File: config.mk
export PLATFORM = ihp-sg13g2
export DESIGN_NAME = mem_arb
export DESIGN_NICKNAME = d
export VERILOG_FILES = /design/src/rtl/mem_arb.sv
export SDC_FILE = /design/constraint.sdc
export NUM_CORES = 1
export LEC_CHECK = 0
export BUFFER_PORTS_ARGS = -buffer_cell sg13g2_buf_1
export CORE_ASPECT_RATIO = 1.75
export CORE_UTILIZATION = 29
export CTS_CLUSTER_DIAMETER = 100
export DETAILED_ROUTE_END_ITERATION = 12
export PLACE_DENSITY = 0.78
export SYNTH_ARGS = -nofsm -noshare
export SYNTH_HDL_FRONTEND = slang
export SYNTH_SLANG_ARGS = --single-unit
export TNS_END_PERCENT = 100
File: constraint.sdc
create_clock -name CLK -period 1 [get_ports CLK]
set_input_delay 0.15 -clock CLK [delete_from_list [all_inputs] [get_ports CLK]]
set_output_delay 0.15 -clock CLK [all_outputs]
set_load 0.05 [all_outputs]
File: src/rtl/mem_arb.sv
// rtl/mem_arb.sv - two-port round-robin arbiter for the shared 512x32 synchronous RAM
//
// Ports:
//   CLK, RESET          : clock, synchronous active-high reset
//   M0_* / M1_*         : master ports (A, I, WR, REQ, LOCK in; ACK, RDY, O out)
//   A, I, WR, CS        : RAM address, write data, write enable, chip select
//   O                   : RAM read data (valid one cycle after an enabled read edge)
module mem_arb #(
    parameter int LOCK_MAX = 8
) (
    input  logic        CLK,
    input  logic        RESET,
    input  logic [31:0] M0_A,
    input  logic [31:0] M0_I,
    input  logic        M0_WR,
    input  logic        M0_REQ,
    input  logic        M0_LOCK,
    output logic        M0_ACK,
    output logic        M0_RDY,
    output logic [31:0] M0_O,
    input  logic [31:0] M1_A,
    input  logic [31:0] M1_I,
    input  logic        M1_WR,
    input  logic        M1_REQ,
    input  logic        M1_LOCK,
    output logic        M1_ACK,
    output logic        M1_RDY,
    output logic [31:0] M1_O,
    output logic [31:0] A,
    output logic [31:0] I,
    output logic        WR,
    output logic        CS,
    input  logic [31:0] O
);

    typedef enum logic [1:0] {
        ARB   = 2'd0,
        LOCK0 = 2'd1,
        LOCK1 = 2'd2
    } state_t;

    localparam logic [7:0] LOCK_LIMIT = LOCK_MAX[7:0];

    state_t     state;
    logic       last;
    logic [7:0] lcnt;
    logic       rd_own;
    logic       rd_pend;

    logic       gnt_vld;
    logic       gnt;
    logic       sel_wr;
    logic       sel_lock;
    logic [7:0] lcnt_inc;

    // Grant decision; RESET suppresses any grant so CS and both ACKs stay low.
    always_comb begin
        gnt_vld = 1'b0;
        gnt     = 1'b0;
        if (!RESET) begin
            case (state)
                ARB: begin
                    if (M0_REQ && M1_REQ) begin
                        gnt_vld = 1'b1;
                        gnt     = ~last;
                    end else if (M0_REQ) begin
                        gnt_vld = 1'b1;
                        gnt     = 1'b0;
                    end else if (M1_REQ) begin
                        gnt_vld = 1'b1;
                        gnt     = 1'b1;
                    end
                end
                LOCK0: begin
                    gnt_vld = M0_REQ;
                    gnt     = 1'b0;
                end
                LOCK1: begin
                    gnt_vld = M1_REQ;
                    gnt     = 1'b1;
                end
                default: begin
                    gnt_vld = 1'b0;
                    gnt     = 1'b0;
                end
            endcase
        end
    end

    always_comb begin
        sel_wr   = gnt ? M1_WR   : M0_WR;
        sel_lock = gnt ? M1_LOCK : M0_LOCK;
        A        = gnt ? M1_A    : M0_A;
        I        = gnt ? M1_I    : M0_I;
        WR       = gnt_vld & sel_wr;
        CS       = gnt_vld;
        M0_ACK   = gnt_vld & ~gnt;
        M1_ACK   = gnt_vld & gnt;
        // Saturating increment so a long lock never wraps the counter.
        lcnt_inc = (lcnt == 8'hff) ? lcnt : lcnt + 8'd1;
    end

    // rd_pend is masked during RESET so a read accepted just before reset yields no RDY.
    assign M0_RDY = rd_pend & ~rd_own & ~RESET;
    assign M1_RDY = rd_pend & rd_own & ~RESET;
    assign M0_O   = O;
    assign M1_O   = O;

    always_ff @(posedge CLK) begin
        if (RESET) begin
            state   <= ARB;
            last    <= 1'b1;
            lcnt    <= 8'd0;
            rd_pend <= 1'b0;
            rd_own  <= 1'b0;
        end else begin
            rd_pend <= gnt_vld & ~sel_wr;
            if (gnt_vld && !sel_wr) begin
                rd_own <= gnt;
            end
            if (gnt_vld) begin
                last <= gnt;
            end
            case (state)
                ARB: begin
                    if (gnt_vld && sel_lock) begin
                        lcnt <= 8'd1;
                        // A limit of one means the lock already expires with this grant.
                        if (LOCK_LIMIT > 8'd1) begin
                            state <= gnt ? LOCK1 : LOCK0;
                        end
                    end
                end
                LOCK0, LOCK1: begin
                    if (!gnt_vld) begin
                        // Owner dropped REQ: release now, nobody granted this cycle.
                        state <= ARB;
                    end else if (sel_lock) begin
                        lcnt <= lcnt_inc;
                        // Forced release; last already points at the owner, so the
                        // other port wins the next tie.
                        if (lcnt_inc >= LOCK_LIMIT) begin
                            state <= ARB;
                        end
                    end else begin
                        state <= ARB;
                    end
                end
                default: state <= ARB;
            endcase
        end
    end

endmodule

==> results of run 1 <==
kinds of logic after synthesis:
kind of cell           after synthesis
multiplexers                        65
XOR/XNOR                             1
buffers and inverters               83
AO/OA/AOI/OAI                       25
flip-flops                          13
AND/OR/NAND/NOR                     46
other                                1
worst register-to-register path, stage delays in order, from the launching register on:
cell      delay [ns]
dfrbpq_2        0.20
buf_2           0.08
nor2b_2         0.06
nand2_1         0.06
o21ai_1         0.18
buf_1           0.12
buf_2           0.07
buf_1           0.08
nand2_2         0.07
nor2b_1         0.06
stage by stage:
stage | setup slack (ns) | total power [W] | hold WS [ns] | utilization [%]
global placement | -0.1862 | 0.002144 | 0.2886 | 56.95
finish | -0.2796 | 0.002456 | 0.2351 | 60.44
global route | -0.3521 | 0.002541 | 0.2353 | 60.44
floorplan | -0.03712 | 0.001706 | 0.2728 | -
detailed placement | -0.2351 | 0.002168 | 0.3003 | 56.95
CTS | -0.2957 | 0.002434 | 0.2325 | 59.05
sequential cells by signal, indices dropped and copies added (netlist names):
name / flops
last: 1
lcnt: 8
rd_own: 1
rd_pend: 1
state: 2
routing by layer:
layer	share of wire (%)	GRT usage, %
Metal2	66	24.48
Metal3	32	9.595
Metal4	2.5	0.4392
Metal5	0	0
final cells by class:
class | instances | area [µm²]
Tie cell | 13 | 94.35
Sequential cell | 13 | 640.5
Clock inverter | 1 | 5.443
Multi-Input combinational cell | 137 | 2034
Timing Repair Buffer | 249 | 3346
Clock buffer | 3 | 43.55
Inverter | 10 | 54.43
Fill cell | 502 | 4070
cell usage in the layout, fill, tap and decap left out, drive strengths merged, types with 4 or more instances in the layout:
cell type,Yosys,final
nand3,5,5
tiehi,1,13
mux2,65,65
nand2b,4,4
inv,10,11
nor3,5,5
dfrbpq,13,13
nand2,13,13
a21oi,11,11
nor2b,5,5
nor2,8,8
buf,73,252
o21ai,10,10
worst min path at each step:
stage	start	end	slack [ns]	cells after the start
2_1_floorplan	lcnt[5]	lcnt[5]	0.27	2
3_3_place_gp	lcnt[5]	lcnt[5]	0.29	2
3_5_place_dp	O[0]	M0_O[0]	0.30	0
4_1_cts	M0_WR	rd_own	0.23	3
5_1_grt	M0_WR	rd_own	0.24	3
6_report	M0_WR	rd_own	0.24	3
power by group through the flow:
stage | clock network, W | logic [W] | registers, W
finish | 0.000235 | 0.00149 | 0.000727
global route | 0.000261 | 0.00155 | 0.000727
CTS | 0.000237 | 0.00147 | 0.000726
global placement | 0 | 0.00141 | 0.000736
detailed placement | 0 | 0.00143 | 0.000736
floorplan | 0 | 0.000969 | 0.000737
repair_timing:
| action | CTS | global route |
|---|---|---|
| setup buffers | 5 | 7 |
| endpoints found under the setup margin | 79 | 81 |
| pin swaps | 4 | 9 |
| hold buffers | 0 | 0 |
| gates resized for setup | 13 | 21 |
==> impl_metrics.yaml, run 1 <==
run_status:
  status: "complete, but fails checks"
  violations: "negative setup slack"
floorplanning:
  die_h_um: 171.6
  die_w_um: 113.1
  start_util_pct: 30.05
  num_rows: 35
  top_level_ports: 302
  core_mm2: 0.01029
  die-area_mm2: 0.01940
  tap_cells: 0
worst_setup_path:
  reg2reg_from: "state[1]"
  cp-startpoint: "last"
  cp.arrival_ns: 1.13
  cp_num_buf_inv: 4
  slowest_delay_ns: 0.20
  ff2ff_setup_slack_ns: -0.09
  cp_top_family: "buffers and inverters"
  crit_path_frequent_cell: "buf_8"
  start_kind: "flop"
  crit_path_end: "I[27]"
  cp-end-kind: "output port"
  critical_path_class: "reg2out"
  reg2reg_to: "state[0]"
  crit_slowest_cell: "dfrbpq_2"
  cp.depth: 8
  required_ns: 0.85
  crit_chain: "nand2_2, a21oi_2, nor3_2, buf_8, buf_16, buf_2, mux2_2, buf_8"
  r2r_cells: 9
  cp_max_fo: 7
yosys:
  synth_xor_xnor_area_share_pct: 0.4695
  yosys.area_share.simple_pct: 13.03
  synth_seq_cells: 13
  synth_compound_area_share_pct: 7.803
  syn_area_per_cell_um2: 13.21
  synth_area_leader_cell: "mux2_1"
  synth.most_common_cell: "buf_1"
  synth.area.top_cells: "mux2_1 38%, dfrbpq_1 21%, buf_1 16%"
  synth_comb_area_leader: "multiplexers"
  synth_area_mm2: 0.003092
  ys_seq_area_share_pct: 20.60
  synthFlopType: "dfrbpq_1"
  syn-instance-count: 234
  synth_top_area_share_pct: 38.15
  synthMuxAreaShare_pct: 38.15
  synth.distinct_cells: 24
  yosysWarnings: 1
  yosys-top-cells-count: "68 x buf_1, 65 x mux2_1, 13 x dfrbpq_1, 13 x nand2_1, 11 x a21oi_1"
clock_tree:
  numCtsBuffers: 3
  cts_tree: "built"
  clk_pin_slew_worst_paths_ns: 0.05
  cts_sinks: 13
  cts-root-buf: "buf_4"
  insertion_delay_ns: 0.18
  ctsHtreeMaxLevel: 1
  cts_buffer_depth: 2
power_and_ir_drop:
  pwr-share-clk_pct: 9.6
  p_sw_share_pct: 33.31
  ir_drop_mv: 2.430
  p_int_w: 0.001638
  cellPowerDensity_mw_per_mm2: 395.0
  leakage_nw: 339.4
  p_sw_w: 0.0008181
  power_frac_comb_pct: 60.9
  p_seq_share_pct: 29.6
sta:
  fmax_ghz: 0.7815
  finalSetupViolCount: 76
  rsz0062_at_grt: "true"
  skew_ns: 0.002743
  relSlewSlack_pct: 91.90
  tns_ns: -17.60
  worst_slew_pin_slew_ns: 0.2031
  finalCriticalPeriod_ns: 1.280
  fanout_violations: 0
  timing.final.crit_share_pct: 128.0
  fin_ws_ns: -0.2796
  slew_violations: 0
  finalHoldViolCount: 0
drt:
  vias: 2108
  viasPerCell: 4.948
  wl_um: 12270
  postRouteAntennaNets: 0
  avgRoutedWirePerCell_um: 28.81
  route.detailed.drc: 0
  wl_metal3_um: 3913
  wl_metal2_um: 8052
  drtIter0Drc: 94
  drtPass1Iterations: 4
  wl_metal4_um: 305
cells_and_area:
  fin_cells: 426
  final_area_mm2: 0.006218
  drive_above_1_share_pct: 42.25
  nets: 595
  syn_to_final_growth_pct: 101.1
  n_antenna_cell: 0
placement:
  place_congestion: 0.5753
  place_hpwl_um: 11170
  placed_area_mm2: 0.005859
  dp.cells: 413
  portBuffers: 205
grt:
  grt_util_all_layers_pct: 8.183
  grt_overflow: 0
  grt_max_degree: 9
  grt_pass1_vias: 2225
  antenna_found_initial: 0
  grt_pass1_wl_um: 17040
job:
  maxCapViolations: 0
hold_path:
  min_path_type: "in2reg"
(Power assumes the default switching activity.)
==> run 2: changes to the inputs <==
ABC_AREA = 1   (was default)
CORE_UTILIZATION = 30   (was 29)
GPL_TIMING_DRIVEN = 0   (was default)
PLACE_DENSITY = 0.79   (was 0.78)
==> impl_metrics.yaml, run 2 <==
yosys:
  syn-instance-count: 252
  synth.area.top_cells: "mux2_1 35%, dfrbpq_1 19%, buf_1 14%"
  synth_area_leader_cell: "mux2_1"
  syn_area_per_cell_um2: 13.05
  synth_area_mm2: 0.003290
  synth_seq_cells: 13
  yosys-top-cells-count: "64 x buf_1, 64 x mux2_1, 28 x nand2_1"
  synth.distinct_cells: 25
  synthFlopType: "dfrbpq_1"
  yosysWarnings: 1
  synth_top_area_share_pct: 35.30
  ys_seq_area_share_pct: 19.36
cells_and_area:
  final_cell_mix: "281 x buf_1, 68 x buf_8, 58 x mux2_2"
  syn_to_final_growth_pct: 122.4
  multiInputGateArea_mm2: 0.002134
  largest-register: "lcnt"
  n_antenna_cell: 0
  layout_commonest_cell: "buf_1"
  nets: 741
  largest_reg_flops: 8
  drive_above_1_share_pct: 34.27
  top_regs: "lcnt: 8 flops, state: 2 flops"
  seqCellArea_um2: 642.3
  fillCellCount: 494
  fin_cells: 572
clock_tree:
  cts-root-buf: "buf_4"
  cts_buffer_depth: 2
  cts_tree: "built"
  ctsHtreeMaxLevel: 1
  insertion_delay_ns: 0.18
  numCtsBuffers: 3
  clk_pin_slew_worst_paths_ns: 0.05
  cts_sinks: 13
floorplanning:
  start_util_pct: 30.71
  num_rows: 36
  core_mm2: 0.01071
  die-area_mm2: 0.01981
  tap_cells: 0
  die_h_um: 173.5
  die_w_um: 114.2
  top_level_ports: 302
worst_setup_path:
  r2r_cells: 11
  crit_path_frequent_cell: "buf_8"
  cp-end-kind: "output port"
  crit_slowest_cell: "dfrbpq_2"
  critical_path_class: "reg2out"
  start_kind: "flop"
  slowest_delay_ns: 0.21
  cp.arrival_ns: 1.28
  cp_max_fo: 7
  required_ns: 0.85
  crit_chain: "nor2_2, o21ai_1, nand2_2, nand2_2, buf_8, buf_16, buf_1, buf_8, mux2_1, buf_8"
grt:
  grt_util_all_layers_pct: 11.20
  grt_overflow: 0
  antenna_found_initial: 0
  grt_pass1_vias: 2876
  grt_max_degree: 9
  grt_pass1_wl_um: 23850
sta:
  worst_slew_pin_slew_ns: 0.2353
  fmax_ghz: 0.6973
  finalHoldViolCount: 0
  whs_ns: 0.1979
  relSlewSlack_pct: 90.62
  finalCriticalPeriod_ns: 1.434
  fanout_violations: 0
  slew_violations: 0
  timing.final.crit_share_pct: 143.4
  fin_ws_ns: -0.4341
  finalSetupViolCount: 80
  skew_ns: 0.002098
  rsz0062_at_grt: "true"
power_and_ir_drop:
  ir_drop_mv: 3.042
  leakage_nw: 302.0
  report.power.total_w: 0.002997
  cellPowerDensity_mw_per_mm2: 409.6
run_status:
  violations: "negative setup slack"
  status: "complete, but fails checks"
drt:
  viasPerCell: 4.946
  avgRoutedWirePerCell_um: 30.77
  route.detailed.drc: 0
  drtIter0Drc: 127
  wl_metal3_um: 7457
  wl_metal2_um: 9187
  postRouteAntennaNets: 0
  wl_metal4_um: 957
  wl_um: 17600
  drtPass1Iterations: 4
  vias: 2829
hold_path:
  hold_path_depth: 3
  min_path_type: "in2reg"
job:
  maxCapViolations: 0
placement:
  dp.cells: 541
  place_congestion: 0.6642
  portBuffers: 269
  place_hpwl_um: 13770
[run 2: cell count changes after synthesis, sizes merged, moves of 3 or more]
| cell | before | now |
|---|---|---|
| inv | 10 | 13 |
| nand2 | 13 | 34 |
| nand4 | 0 | 4 |
| nor2 | 8 | 17 |
| nor2b | 5 | 1 |
| o21ai | 10 | 7 |
[run 2: layout make-up]
class                      count  area share (%)
buffer                        72           10.12
clock buffer                   3          0.5951
clock inverter                 1         0.07439
inverter                      13           1.190
multi-input combinational    153           29.16
sequential                    13           8.778
tie                           13           1.289
timing repair buffer         304           48.80
[run 2: repair_timing]
| item | in CTS | in global routing |
|---|---|---|
| endpoints found under the setup margin | 79 | 82 |
| gates resized for setup | 234 | 25 |
| pin swaps | 14 | 10 |
| hold buffers | 0 | 0 |
| gates cloned | 0 | 0 |
| setup buffers | 23 | 14 |
[run 2: metal layers]
layer / up-vias / part of all wire [%] / global-route usage, %
Metal2: 1293 / 52 / 29.15
Metal3: 118 / 42 / 16.37
Metal5: - / 0 / 0
Metal1: 1418 / - / -
Metal4: 0 / 5.4 / 0.4096
[run 2: power by group]
| group | total (W) | switching, W | internal (W) |
|---|---|---|---|
| combinational | 0.00203 | 0.00106 | 0.000969 |
| sequential | 0.000734 | 0.0000104 | 0.000723 |
| clock | 0.000236 | 0.000121 | 0.000114 |
[run 2: critical path, delay by kind of cell (launching register included)]
family / cells / cell delay, ns
buffers and inverters: 5 / 0.46
muxes: 1 / 0.16
AOI/OAI and AO/OA: 1 / 0.07
and+or+nand+nor: 3 / 0.21
DFF: 1 / 0.21
[run 2: logic make-up after synthesis]
kind of cell | synth area share, %
other | 0.2206
AOI/OAI and AO/OA | 6.178
and+or+nand+nor | 17.82
buffers and inverters | 20.68
xor gates and xnor gates | 0.4413
muxes | 35.30
DFF | 19.36
[run 2: final timing paths]
kind / start / slack [ns] / to
hold / removal: RESET / 0.20 / lcnt[1]
setup reg to reg: state[0] / -0.25 / lcnt[3]
hold reg to reg: lcnt[6] / 0.32 / lcnt[6]
setup / recovery: state[0] / -0.43 / A[1]
[run 2: metrics by stage]
step                setup TNS (ns)  setup WS, ns  instance area, µm²  utilization (%)
floorplan                   -2.901       -0.1412                3611                -
global placement            -19.39       -0.3141                5563            51.93
detailed placement          -39.43       -0.9072                5621            52.47
CTS                         -26.41       -0.4201                7122            66.48
global route                -31.19       -0.5045                7317            68.31
finish                      -25.67       -0.4341                7317            68.31
==> run 3: changes to the inputs <==
SETUP_SLACK_MARGIN = 0.15   (was default)
SKIP_CTS_REPAIR_TIMING = 1   (was default)
==> impl_metrics.yaml, run 3 (synthesis results as in run 2) <==
run_status:
  status: "complete, but fails checks"
  violations: "negative setup slack"
floorplanning:
  core_mm2: 0.01071
  num_rows: 36
  die_w_um: 114.2
  tap_cells: 0
  start_util_pct: 30.71
  die-area_mm2: 0.01981
  die_h_um: 173.5
  top_level_ports: 302
clock_tree:
  cts_tree: "built"
  cts-root-buf: "buf_4"
  cts_sinks: 13
  insertion_delay_ns: 0.18
  numCtsBuffers: 3
  clk_pin_slew_worst_paths_ns: 0.05
  ctsHtreeMaxLevel: 1
  cts_buffer_depth: 2
drt:
  wl_metal4_um: 785
  wl_um: 17240
  drtIter0Drc: 152
  wl_metal2_um: 8772
  avgRoutedWirePerCell_um: 30.08
  postRouteAntennaNets: 0
  route.detailed.drc: 0
  wl_metal3_um: 7680
  vias: 2795
  viasPerCell: 4.878
  drtPass1Iterations: 4
sta:
  slew_violations: 0
  fanout_violations: 0
  finalHoldViolCount: 0
  rsz0062_at_grt: "true"
  skew_ns: 0.001844
  fin_ws_ns: -0.4912
  fmax_ghz: 0.6706
  worst_slew_pin_slew_ns: 0.2431
  timing.final.crit_share_pct: 149.1
  finalCriticalPeriod_ns: 1.491
  finalSetupViolCount: 79
  tns_ns: -29.93
  relSlewSlack_pct: 90.31
grt:
  grt_pass1_wl_um: 20180
  grt.metal2_usage_pct: 22.37
  grt_use_metal4_pct: 0
  grt_util_all_layers_pct: 9.250
  grt_pass1_vias: 2612
  grt_max_degree: 9
  use_metal3_pct: 15.20
  grt_overflow: 0
  antenna_found_initial: 0
  grt_busiest_layer: "Metal2"
cells_and_area:
  layout_commonest_cell: "buf_1"
  syn_to_final_growth_pct: 128.1
  largest-register: "lcnt"
  nets: 742
  top_regs: "lcnt: 8 flops, state: 2 flops"
  final_cell_mix: "285 x buf_1, 76 x buf_8, 64 x mux2_2"
  n_antenna_cell: 0
  largest_reg_flops: 8
  drive_above_1_share_pct: 36.47
power_and_ir_drop:
  leakage_nw: 292.5
  ir_drop_mv: 4.469
  cellPowerDensity_mw_per_mm2: 404.4
hold_path:
  hp-start: "RESET"
  min_path_type: "in2reg"
  hold_path_depth: 3
  hold_path_end: "rd_own"
worst_setup_path:
  cp_max_fo: 8
  r2r_cells: 10
  reg2reg_from: "state[0]"
  required_ns: 0.85
  critical_path_class: "reg2out"
  ff2ff_setup_slack_ns: -0.18
  start_kind: "flop"
  reg2reg_to: "lcnt[0]"
  cp-end-kind: "output port"
  cp.arrival_ns: 1.34
placement:
  place_hpwl_um: 13450
  place_congestion: 0.6364
  place_ws_ns: -1.066
  portBuffers: 269
job:
  maxCapViolations: 0
==> run 3: through the flow <==
stage	util (%)	cells	instance area, µm²	total power (W)	hold slack (ns)
4_1_cts	53.27	545	5706	0.002435	0.1975
6_report	70.04	573	7503	0.003034	0.1978
5_1_grt	70.04	573	7503	0.003129	0.2058
2_1_floorplan	-	264	3647	0.001828	0.2738
3_5_place_dp	52.81	541	5657	0.002206	0.3181
3_3_place_gp	52.27	533	5599	0.002171	0.3126
==> run 3: final cells by class <==
class | count | area, µm²
Inverter | 13 | 81.65
Sequential cell | 13 | 647.7
Multi-Input combinational cell | 153 | 2183
Buffer | 72 | 740.3
Clock inverter | 1 | 5.443
Fill cell | 501 | 3210
Tie cell | 13 | 94.35
Timing Repair Buffer | 305 | 3707
Clock buffer | 3 | 43.55
==> run 3: worst max path at each step <==
stage	slack, ns	depth (start not counted)	start	endpoint
detailed placement	-1.07	11	M0_REQ	I[29]
CTS	-1.24	10	last	I[29]
finish	-0.49	10	state[0]	I[8]
floorplan	-0.14	7	state[0]	lcnt[2]
global placement	-0.38	10	M1_REQ	I[29]
global route	-0.56	10	state[0]	I[8]
==> run 3: power breakdown <==
| part | switching, W | internal, W |
|---|---|---|
| logic | 0.00106 | 0.00101 |
| registers | 0.0000107 | 0.000725 |
| clock network | 0.000118 | 0.000114 |
==> run 3: metal layers <==
metal	part of all wire (%)	vias to the layer above
Metal1	-	1421
Metal2	51	1290
Metal3	45	84
Metal4	4.6	0
Metal5	0	-
==> run 3: critical path: stages (launching register included) <==
cell and delay, ns:
dfrbpq_2 0.22, nor2_2 0.08, o21ai_1 0.08, nand2_2 0.06, nand2_2 0.12, buf_8 0.12, buf_16 0.08, buf_16 0.08
buf_16 0.08, mux2_2 0.16, buf_8 0.10
